--- src/rtl/seq_restoring_divider.sv ---
// Iterative unsigned restoring divider: one quotient bit per clock,
// start/busy/done handshake, divide-by-zero flag on completion.
module seq_restoring_divider #(
  parameter int unsigned WIDTH = 8
) (
  input  logic             clk,
  input  logic             rst,
  input  logic             start,
  input  logic [WIDTH-1:0] dividend,
  input  logic [WIDTH-1:0] divisor,
  output logic             busy,
  output logic             done,
  output logic [WIDTH-1:0] quotient,
  output logic [WIDTH-1:0] remainder,
  output logic             dbz
);

  localparam int unsigned CW = (WIDTH > 2) ? $clog2(WIDTH) : 1;
  localparam logic [CW-1:0] LAST = CW'(WIDTH - 1);

  typedef enum logic [1:0] {IDLE, RUN, DONE} state_t;

  state_t           state, state_next;
  logic             load, finish;
  logic [CW-1:0]    cnt;
  logic [WIDTH-1:0] q_reg, d_reg;
  // Partial remainder always ends an iteration below the divisor, so it
  // fits in WIDTH bits; only the shifted trial value needs WIDTH+1.
  logic [WIDTH-1:0] r_reg;
  logic [WIDTH:0]   shifted;
  logic             no_borrow;
  logic [WIDTH-1:0] r_next, q_next;

  always_comb begin
    shifted   = {r_reg, q_reg[WIDTH-1]};
    no_borrow = (shifted >= {1'b0, d_reg});
    r_next    = no_borrow ? WIDTH'(shifted - {1'b0, d_reg}) : shifted[WIDTH-1:0];
    q_next    = {q_reg[WIDTH-2:0], no_borrow};
  end

  always_comb begin
    state_next = state;
    load       = 1'b0;
    finish     = 1'b0;
    busy       = 1'b0;
    done       = 1'b0;
    case (state)
      IDLE: begin
        if (start) begin
          load       = 1'b1;
          state_next = RUN;
        end
      end
      RUN: begin
        busy = 1'b1;
        if (cnt == LAST) begin
          finish     = 1'b1;
          state_next = DONE;
        end
      end
      DONE: begin
        done = 1'b1;
        if (start) begin
          load       = 1'b1;
          state_next = RUN;
        end else begin
          state_next = IDLE;
        end
      end
      default: state_next = IDLE;
    endcase
  end

  always_ff @(posedge clk or posedge rst) begin
    if (rst) begin
      state <= IDLE;
    end else begin
      state <= state_next;
    end
  end

  always_ff @(posedge clk or posedge rst) begin
    if (rst) begin
      cnt       <= '0;
      q_reg     <= '0;
      d_reg     <= '0;
      r_reg     <= '0;
      quotient  <= '0;
      remainder <= '0;
      dbz       <= 1'b0;
    end else if (load) begin
      cnt   <= '0;
      q_reg <= dividend;
      d_reg <= divisor;
      r_reg <= '0;
    end else if (state == RUN) begin
      cnt   <= cnt + 1'b1;
      q_reg <= q_next;
      r_reg <= r_next;
      if (finish) begin
        quotient  <= q_next;
        remainder <= r_next;
        dbz       <= (d_reg == '0);
      end
    end
  end

endmodule
--- config.mk ---
export PLATFORM = ihp-sg13g2
export DESIGN_NAME = seq_restoring_divider
export DESIGN_NICKNAME = d
export VERILOG_FILES = /design/src/rtl/seq_restoring_divider.sv
export SDC_FILE = /design/constraint.sdc
export NUM_CORES = 1
export LEC_CHECK = 0
export BUFFER_PORTS_ARGS = -buffer_cell sg13g2_buf_1
export CORE_UTILIZATION = 45
export CTS_BUF_LIST = sg13g2_buf_8 sg13g2_buf_16
export DETAILED_ROUTE_END_ITERATION = 12
export PLACE_DENSITY = 0.64
export SLEW_MARGIN = 20
export SYNTH_ARGS = -nofsm -noshare
export SYNTH_HDL_FRONTEND = slang
export SYNTH_SLANG_ARGS = --single-unit
--- constraint.sdc ---
create_clock -name clk -period 1.8 [get_ports clk]
set_input_delay 0.45 -clock clk [delete_from_list [all_inputs] [get_ports clk]]
set_output_delay 0.45 -clock clk [all_outputs]
set_load 0.01 [all_outputs]
==> impl_metrics.tcl, run 1 <==
set metrics [dict create \
    cp_top_family "simple AND/OR/NAND/NOR gates" \
    synthTopCellsByArea "dfrbpq_1, o21ai_1, nand2_1" \
    finalSetupTns_ps 0 \
    crit_chain "nor2b_1 > nor3_1 > or4_2 > nand3_1 > nand3_1 > a21oi_1 > xnor2_1 > a21oi_1" \
    gp_congestion 0.486 \
    fill_cells 494 \
    htree_levels 3 \
    peakVddDrop_mv 10.2 \
    slew_violations 0 \
    io-pin-count 38 \
    final_common_cell "buf_1" \
    yosysWarnings 1 \
    drive_gt1_share_pct 4.71 \
    nNetsFinal 316 \
    synth_nets 259 \
    ant_nets 0 \
    antenna_found_initial 0 \
    cts.hold.buffers_added 0 \
    status "complete, no violations" \
    port_buffers 37 \
    antenna_cells 0 \
    dp_hpwl_um 5450 \
    track_usage_pct 6.09 \
    worst_slew_pin_slew_ps 306 \
    drv_cap 0 \
    crit_slowest_cell "nand3_1" \
    routed_via_density 6.01 \
    setup_violations 0 \
    first_pass_iters 4 \
    wire_per_inst_um 24.0 \
    cts_sinks 46 \
    core-area_um2 8620 \
    drv_fanout 0 \
    crit_path_max_incr_delay_ps 280 \
    arrival_ps 1630 \
    row_count 24 \
    dr_total_vias 1784 \
    dieArea_um2 17100 \
    relSlewSlack_pct 87.8 \
    finalPower_mw 4.48 \
    cts_inserted_buffers 9 \
    clk_pin_slew_ps 30 \
    power_per_cell_area_nw_per_um2 956 \
    grt_pass1_wl_um 11700 \
    synth_seq_cells 46 \
    grt_max_degree 9 \
    yosysTopAreaCellShare_pct 54.8 \
    hold_path_class "flip-flop to flip-flop" \
    n_tap_cell 0 \
    die_h_um 131 \
    critPathBufInv 0 \
    synth_top_cell_by_area "dfrbpq_1" \
    grt_pass1_vias 1923 \
    clk_latency_ps 170 \
    skew_ps 3.62 \
    crit_required_ps 1850 \
    drt-initial-drc-count 172 \
    max_freq_mhz 632 \
    start_kind "flip-flop" \
    path_max_fanout 8 \
    start_util_pct 47.7 \
    post-route-period-util_pct 87.9 \
    grt_overflow 0 \
    critPathKind "flip-flop to flip-flop" \
    dieWidth_um 131 \
    rsz0062_at_grt "no" \
    cts_tree "built" \
    final_cell_mix "buf_1, dfrbpq_1, nand2_1" \
    utilization_pct 54.3 \
    finalHoldViolCount 0 \
    drc 0 \
    yosysSeqAreaShare_pct 54.8 \
    cts_root_buf "buf_8" \
    post_cts_resized 0 \
    cts_setup_buffers 0 \
    yosys.cell_types.count 25 \
    clock_path_buffers 2 \
    routed_wl_um 7120 \
    syn_area_um2 4110 \
    power.leakage_nw 268 \
    fin_crit_ps 1580 \
    avgSynthCellArea_um2 17.1 \
    synthCells 240 \
    endpoint_kind "flip-flop" \
    syn2layout_area_growth_pct 13.9 \
]
## cell families after synthesis
group / Yosys count / synth area share (%)
and+or+nand+nor: 87 / 17.9
AOI/OAI and AO/OA: 59 / 13.8
buffers and inverters: 23 / 3.66
DFF: 46 / 54.8
xor gates and xnor gates: 14 / 4.94
muxes: 11 / 4.85
## Yosys cell counts
| master | instances |
|---|---|
| a21o_1 | 3 |
| a21oi_1 | 21 |
| a221oi_1 | 2 |
| a22oi_1 | 6 |
| and2_1 | 8 |
| and3_1 | 2 |
| buf_1 | 9 |
| buf_4 | 1 |
| dfrbpq_1 | 46 |
| inv_1 | 13 |
| mux2_1 | 11 |
| nand2_1 | 29 |
| nand2b_1 | 7 |
| nand3_1 | 6 |
| nand3b_1 | 1 |
| nor2_1 | 17 |
| nor2b_1 | 9 |
| nor3_1 | 2 |
| nor3_2 | 1 |
| nor4_1 | 3 |
| o21ai_1 | 27 |
| or2_1 | 1 |
| or4_2 | 1 |
| xnor2_1 | 12 |
| xor2_1 | 2 |
## area by class of cell
type | count | area, µm² | area share, %
clock inverters | 2 | 10.9 | 0.233
flip-flops and latches | 46 | 2250 | 48.1
clock buffers | 9 | 212 | 4.53
repair buffers | 56 | 426 | 9.11
inverters | 13 | 70.8 | 1.51
multi-input cells | 171 | 1710 | 36.5
## routing by layer
metal	GRT usage [%]	vias up	routed length, µm
Metal5	0	-	0
Metal2	14.4	798	3640
Metal1	-	964	-
Metal4	0.219	0	152
Metal3	10.2	22	3320
## where the power goes
group / switching (mW) / total [mW] / internal, mW
registers: 0.251 / 2.33 / 2.08
logic: 0.835 / 1.52 / 0.688
clock network: 0.254 / 0.624 / 0.370
total: 1.34 / 4.48 / 3.14
## final timing paths
kind / start / endpoint / slack (ps) / cells after the start
max in group asynchronous: rst / r_reg[4]$_DFFE_PP0P_ / 760 / 4
worst max register to register: r_reg[1]$_DFFE_PP0P_ / remainder[1]$_DFFE_PP0P_ / 220 / 8
worst max-delay path: r_reg[1]$_DFFE_PP0P_ / remainder[1]$_DFFE_PP0P_ / 220 / 8
worst min-delay path: remainder[2]$_DFFE_PP0P_ / remainder[2]$_DFFE_PP0P_ / 300 / 2
worst min register to register: remainder[2]$_DFFE_PP0P_ / remainder[2]$_DFFE_PP0P_ / 300 / 2
min in group asynchronous: rst / d_reg[1]$_DFFE_PP0P_ / 640 / 2
## worst register-to-register path: cells and delay by family, from the launching register on
family,cells,stage delay (ps)
and+or+nand+nor,5,820
AOI/OAI and AO/OA,2,260
DFF,1,230
xor gates and xnor gates,1,160
## through the flow
step	instance area (µm²)	worst slack, ps	cells	hold WS [ps]
floorplan	4110	339	240	268
global placement	4460	230	286	281
detailed placement	4460	243	286	287
CTS	4680	215	297	296
global route	4680	40.7	297	321
finish	4680	217	297	299
Note: power is estimated with default switching activity, not from simulation.
==> inputs of run 2 (changes only) <==
- ABC_AREA: not set -> 1
==> run 2 against run 1 <==
Critical path depth grew 12; sequential share of layout area grew 0.59 points; routed wire length shrank 3.9%; clock skew shrank 0.92 ps; core utilization shrank 0.10 points; setup slack gained 33 ps; cell count grew 5.4%; register-to-register slack gained 30 ps; hold slack lost 14 ps; sequential power shrank 3%; combinational power shrank 3%; die area shrank 1.7%; largest power group unchanged.
==> impl_metrics.tcl, run 2 <==
set metrics [dict create \
    syn2layout_area_growth_pct 15.2 \
    crit_required_ps 1860 \
    relSlewSlack_pct 89.5 \
    hold_path_class "flip-flop to flip-flop" \
    p_switching_mw 1.33 \
    utilization_pct 54.2 \
    antenna_cells 0 \
    yosysTopAreaCellShare_pct 56.1 \
    cts_root_buf "buf_8" \
    setup_violations 0 \
    drv_cap 0 \
    crit_top_cell "nand2_2" \
    nNetsFinal 332 \
    status "complete, no violations" \
    dr_total_vias 1742 \
    metal2Wirelength_um 3580 \
    synthTopCellsByArea "dfrbpq_1, nand2_1, a21oi_1" \
    synth_compound_area_share_pct 10.6 \
    grt_overflow 0 \
    cts_setup_buffers 0 \
    gp_congestion 0.481 \
    crit_slowest_cell "dfrbpq_1" \
    core-area_um2 8530 \
    synth-xor-area-share_pct 3.98 \
    drc 0 \
    rsz0062_at_grt "no" \
    cts_sinks 46 \
    dieWidth_um 129 \
    start_util_pct 47.0 \
    clk_pin_slew_ps 30 \
    dieArea_um2 16800 \
    crit_chain "inv_2 > nor2_2 > o21ai_1 > nand2_1 > nand2_2 > nand2_2 > nand2_2 > nand2_2 > nand2_2 > nand2_1 > nand2_2 > nand2_2 > nand2_2 > nand2_2 > nand2_2 > buf_2 > nand2_1 > nand2_1 > nand3_1 > nand2_1" \
    synth_top_cell_by_area "dfrbpq_1" \
    cts.hold.buffers_added 0 \
    power_per_cell_area_nw_per_um2 942 \
    yosys.cell_types.count 21 \
    p_int_mw 3.03 \
    p_comb_share_pct 34.0 \
    worst_slew_pin_slew_ps 264 \
    fin_crit_ps 1550 \
    worst_slack_ps 250 \
    synth_comb_area_leader "simple AND/OR/NAND/NOR gates" \
    clkPwrFrac_pct 14.1 \
    post-route-period-util_pct 86.1 \
    finalHoldViolCount 0 \
    dpl-instance-area_um2 4400 \
    synthCells 251 \
    grt_max_degree 9 \
    routed_wl_um 6840 \
    synth_nets 270 \
    drv_fanout 0 \
    final_cell_mix "buf_1, nand2_1, dfrbpq_1" \
    dp_hpwl_um 5410 \
    finalSetupTns_ps 0 \
    highest_layer "Metal4" \
    clk_latency_ps 180 \
    dpl_worst_slack_ps 186 \
    synth_mux_area_share_pct 0.452 \
    htree_levels 3 \
    hold_slack_ps 285 \
    max_freq_mhz 645 \
    drive_gt1_share_pct 9.90 \
    start_kind "flip-flop" \
    synthFlopType "dfrbpq_1" \
    port_buffers 37 \
    first_pass_iters 4 \
    dr_wl_metal3_um 3200 \
    yosysMostFrequentCell "nand2_1" \
    post_cts_resized 0 \
    sequentialPowerShare_pct 51.8 \
    die_h_um 129 \
    avgSynthCellArea_um2 16.0 \
    ant_nets 0 \
    antenna_found_initial 0 \
    clock_path_buffers 2 \
    yosysWarnings 1 \
    skew_ps 2.71 \
    yosysSeqAreaShare_pct 56.1 \
    drt-initial-drc-count 92 \
    netlist_top_cells_count "nand2_1, dfrbpq_1, nor2_1, inv_1, a21oi_1" \
    power.leakage_nw 267 \
    synth_seq_cells 46 \
    row_count 24 \
    routed-wl-metal4_um 64 \
    grt_pass1_wl_um 11200 \
    track_usage_pct 6.24 \
    n_tap_cell 0 \
    placedCellCount 302 \
    slew_violations 0 \
    critPathKind "flip-flop to flip-flop" \
    cts_tree "built" \
    finalPower_mw 4.36 \
    syn_area_um2 4010 \
    design_area_um2 4620 \
    stdcell_count 313 \
    grt_pass1_vias 1870 \
    peakVddDrop_mv 8.72 \
    arrival_ps 1610 \
    wire_per_inst_um 21.9 \
    synthSimpleGateAreaFrac_pct 23.8 \
    crit_path_max_incr_delay_ps 200 \
    routed_via_density 5.57 \
    final_common_cell "buf_1" \
    cts_inserted_buffers 9 \
    path_max_fanout 8 \
    p_sw_share_pct 30.4 \
    endpoint_kind "flip-flop" \
    io-pin-count 38 \
]
run 2: layout make-up:
cell class              instances  area [µm²]
flip-flops and latches         46        2250
clock inverters                 2        10.9
repair buffers                 58         439
fillers                       489        3910
multi-input cells             172        1560
clock buffers                   9         212
inverters                      26         151
run 2: power by group through the flow:
stage | registers, mW | logic, mW | clock network [mW]
2_1_floorplan | 2.26 | 1.08 | 0
3_3_place_gp | 2.27 | 1.47 | 0
3_5_place_dp | 2.27 | 1.49 | 0
4_1_cts | 2.26 | 1.50 | 0.628
5_1_grt | 2.30 | 1.71 | 0.670
6_report | 2.26 | 1.48 | 0.615
run 2: layer usage:
| layer | vias to the layer above | global-route usage, % |
|---|---|---|
| Metal1 | 968 | - |
| Metal2 | 758 | 15.4 |
| Metal3 | 16 | 10.2 |
| Metal4 | 0 | 0 |
| Metal5 | - | 0 |
run 2: critical path, delay by kind of cell (launching register included):
kind            cells  cell delay (ps)
compound gates      1              140
buf+inv             2              170
flops               1              200
simple gates       17              940
run 2: logic make-up (layout without fill, tap and decap cells):
group,Yosys count,after routing
simple gates,114,114
compound gates,46,46
flops,46,46
buf+inv,33,95
xor+xnor,11,11
mux,1,1
run 2: worst paths after layout:
path | start | endpoint | slack [ps] | cells after the start
worst min-delay path | cnt[1]$_DFFE_PP0P_ | cnt[1]$_DFFE_PP0P_ | 290 | 2
worst max register to register | d_reg[0]$_DFFE_PP0P_ | remainder[0]$_DFFE_PP0P_ | 250 | 20
min in group asynchronous | rst | d_reg[6]$_DFFE_PP0P_ | 630 | 2
worst max-delay path | d_reg[0]$_DFFE_PP0P_ | remainder[0]$_DFFE_PP0P_ | 250 | 20
worst min register to register | cnt[1]$_DFFE_PP0P_ | cnt[1]$_DFFE_PP0P_ | 290 | 2
max in group asynchronous | rst | quotient[5]$_DFFE_PP0P_ | 780 | 4
==> inputs of run 3 (changes only) <==
- PLACE_DENSITY: 0.64 -> 0.67
- clock period: 1.8 -> 1.35 ns (I/O delays scaled with it)
==> run 3 against run 2 <==
The run now ends with negative setup slack unresolved; maximum frequency is 9.7% higher; global-route usage up 0.22 points; cell count up 11%; core utilization grew 4.3 points; clock power grew 36%; combinational power is 69% higher; die area unchanged; sequential power grew 33%; sequential share of layout area is 3.5 points lower; non-clock buffer count grew 35; critical endpoint is now remainder[3]$_DFFE_PP0P_.
==> impl_metrics.tcl, run 3 (same netlist as run 2, synthesis figures left out) <==
set metrics [dict create \
    status "finished with violations" \
    violations "negative setup slack" \
    worst_slew_pin_slew_ps 213 \
    relSlewSlack_pct 91.5 \
    power.leakage_nw 249 \
    row_count 24 \
    fill_cells 479 \
    final_cell_mix "buf_1, nand2_1, dfrbpq_1" \
    max_freq_mhz 708 \
    r2r_cells 20 \
    finalPower_mw 6.34 \
    stdcell_count 348 \
    antenna_cells 0 \
    finalHoldViolCount 0 \
    cts_root_buf "buf_8" \
    clk_pin_slew_ps 30 \
    hold_path_class "flip-flop to flip-flop" \
    arrival_ps 1470 \
    path_max_fanout 7 \
    slew_violations 0 \
    track_usage_pct 6.47 \
    start_util_pct 47.0 \
    peakVddDrop_mv 10.2 \
    io-pin-count 38 \
    hold_end "remainder[1]$_DFFE_PP0P_" \
    ant_nets 0 \
    hold_slack_ps 288 \
    drt-initial-drc-count 127 \
    grt_overflow 0 \
    drv_cap 0 \
    dr_total_vias 1856 \
    grt_pass1_vias 1915 \
    core-area_um2 8530 \
    cts.hold.buffers_added 0 \
    cts_tree "built" \
    dpl-instance-area_um2 4610 \
    routed_wl_um 7230 \
    design_area_um2 4990 \
    wire_per_inst_um 20.8 \
    hp-start "remainder[1]$_DFFE_PP0P_" \
    crit_chain "inv_2 > nor2_2 > o21ai_1 > nand2_1 > nand2_2 > nand2_2 > nand2_2 > nand2_2 > nand2_2 > nand2_2 > nand2_2 > nand2_2 > nand2_2 > nand2_2 > nand2_2 > buf_2 > inv_4 > nand2b_2 > nand3_1 > nand2_1" \
    endpoint_kind "flip-flop" \
    dieArea_um2 16800 \
    cts_sinks 46 \
    min_path_cells 2 \
    post-route-period-util_pct 105 \
    setup_violations 17 \
    crit_top_cell "nand2_2" \
    die_h_um 129 \
    crit_required_ps 1400 \
    crit_path_max_incr_delay_ps 180 \
    drive_gt1_share_pct 13.8 \
    worst_r2r_startpoint "d_reg[0]$_DFFE_PP0P_" \
    htree_levels 3 \
    routed_via_density 5.33 \
    power_per_cell_area_nw_per_um2 1270 \
    cts_inserted_buffers 9 \
    r2r_end "remainder[3]$_DFFE_PP0P_" \
    gp_congestion 0.489 \
    grt_pass1_wl_um 11700 \
    worst_slack_ps -62.6 \
    clock_path_buffers 2 \
    port_buffers 37 \
    drc 0 \
    dp_hpwl_um 5510 \
    n_tap_cell 0 \
    nNetsFinal 367 \
    crit_slowest_cell "dfrbpq_1" \
    rsz0062_at_grt "yes" \
    finalSetupTns_ps -415 \
    reg2reg_slack_ps -60 \
    syn2layout_area_growth_pct 24.3 \
    fin_crit_ps 1410 \
    critPathKind "flip-flop to flip-flop" \
    first_pass_iters 4 \
    placedCellCount 324 \
    grt_max_degree 9 \
    dieWidth_um 129 \
    skew_ps 3.73 \
    start_kind "flip-flop" \
    final_common_cell "buf_1" \
    drv_fanout 0 \
    antenna_found_initial 0 \
    clk_latency_ps 180 \
]
run 3: timing repair:
| item | in CTS | in global routing |
|---|---|---|
| pin swaps | 2 | 4 |
| setup buffers | 11 | 2 |
| resized for setup | 7 | 5 |
| endpoints found under the setup margin | 15 | 18 |
run 3: worst max-delay path by stage:
stage,cells after the start,from,end
6_report,20,d_reg[0]$_DFFE_PP0P_,remainder[3]$_DFFE_PP0P_
5_1_grt,20,d_reg[1]$_DFFE_PP0P_,remainder[3]$_DFFE_PP0P_
3_3_place_gp,19,r_reg[0]$_DFFE_PP0P_,remainder[0]$_DFFE_PP0P_
3_5_place_dp,19,d_reg[1]$_DFFE_PP0P_,remainder[3]$_DFFE_PP0P_
4_1_cts,20,d_reg[1]$_DFFE_PP0P_,remainder[2]$_DFFE_PP0P_
2_1_floorplan,1,rst,cnt[0]$_DFFE_PP0P_
run 3: power by group:
| group | switching, mW | internal (mW) |
|---|---|---|
| clock network | 0.345 | 0.494 |
| logic | 1.37 | 1.13 |
| registers | 0.242 | 2.76 |
run 3: metal layers:
metal / global-route usage [%] / wire, µm
Metal4: 0 / 103
Metal2: 16.4 / 3910
Metal5: 0 / 0
Metal3: 10.2 / 3210
run 3: per-stage QoR:
step           util, %  worst slack [ps]
6_report          58.4             -62.6
5_1_grt           58.4              -195
4_1_cts           57.9             -27.9
3_5_place_dp      54.0             -51.6
3_3_place_gp      54.0             -2.14
2_1_floorplan        -              1.31
run 3: layout make-up:
| type | instances | area, µm² | share of cell area [%] |
|---|---|---|---|
| Sequential cell | 46 | 2260 | 45.2 |
| Multi-Input combinational cell | 172 | 1580 | 31.8 |
| Timing Repair Buffer | 93 | 775 | 15.5 |
| Clock buffer | 9 | 212 | 4.26 |
| Inverter | 26 | 151 | 3.02 |
| Clock inverter | 2 | 10.9 | 0.218 |
run 3: critical path, delay by kind of cell, from the launching register on:
kind | cells | cell delay [ps]
flip-flops | 1 | 180
AND/OR/NAND/NOR | 16 | 810
buffers and inverters | 3 | 180
AO/OA/AOI/OAI | 1 | 120
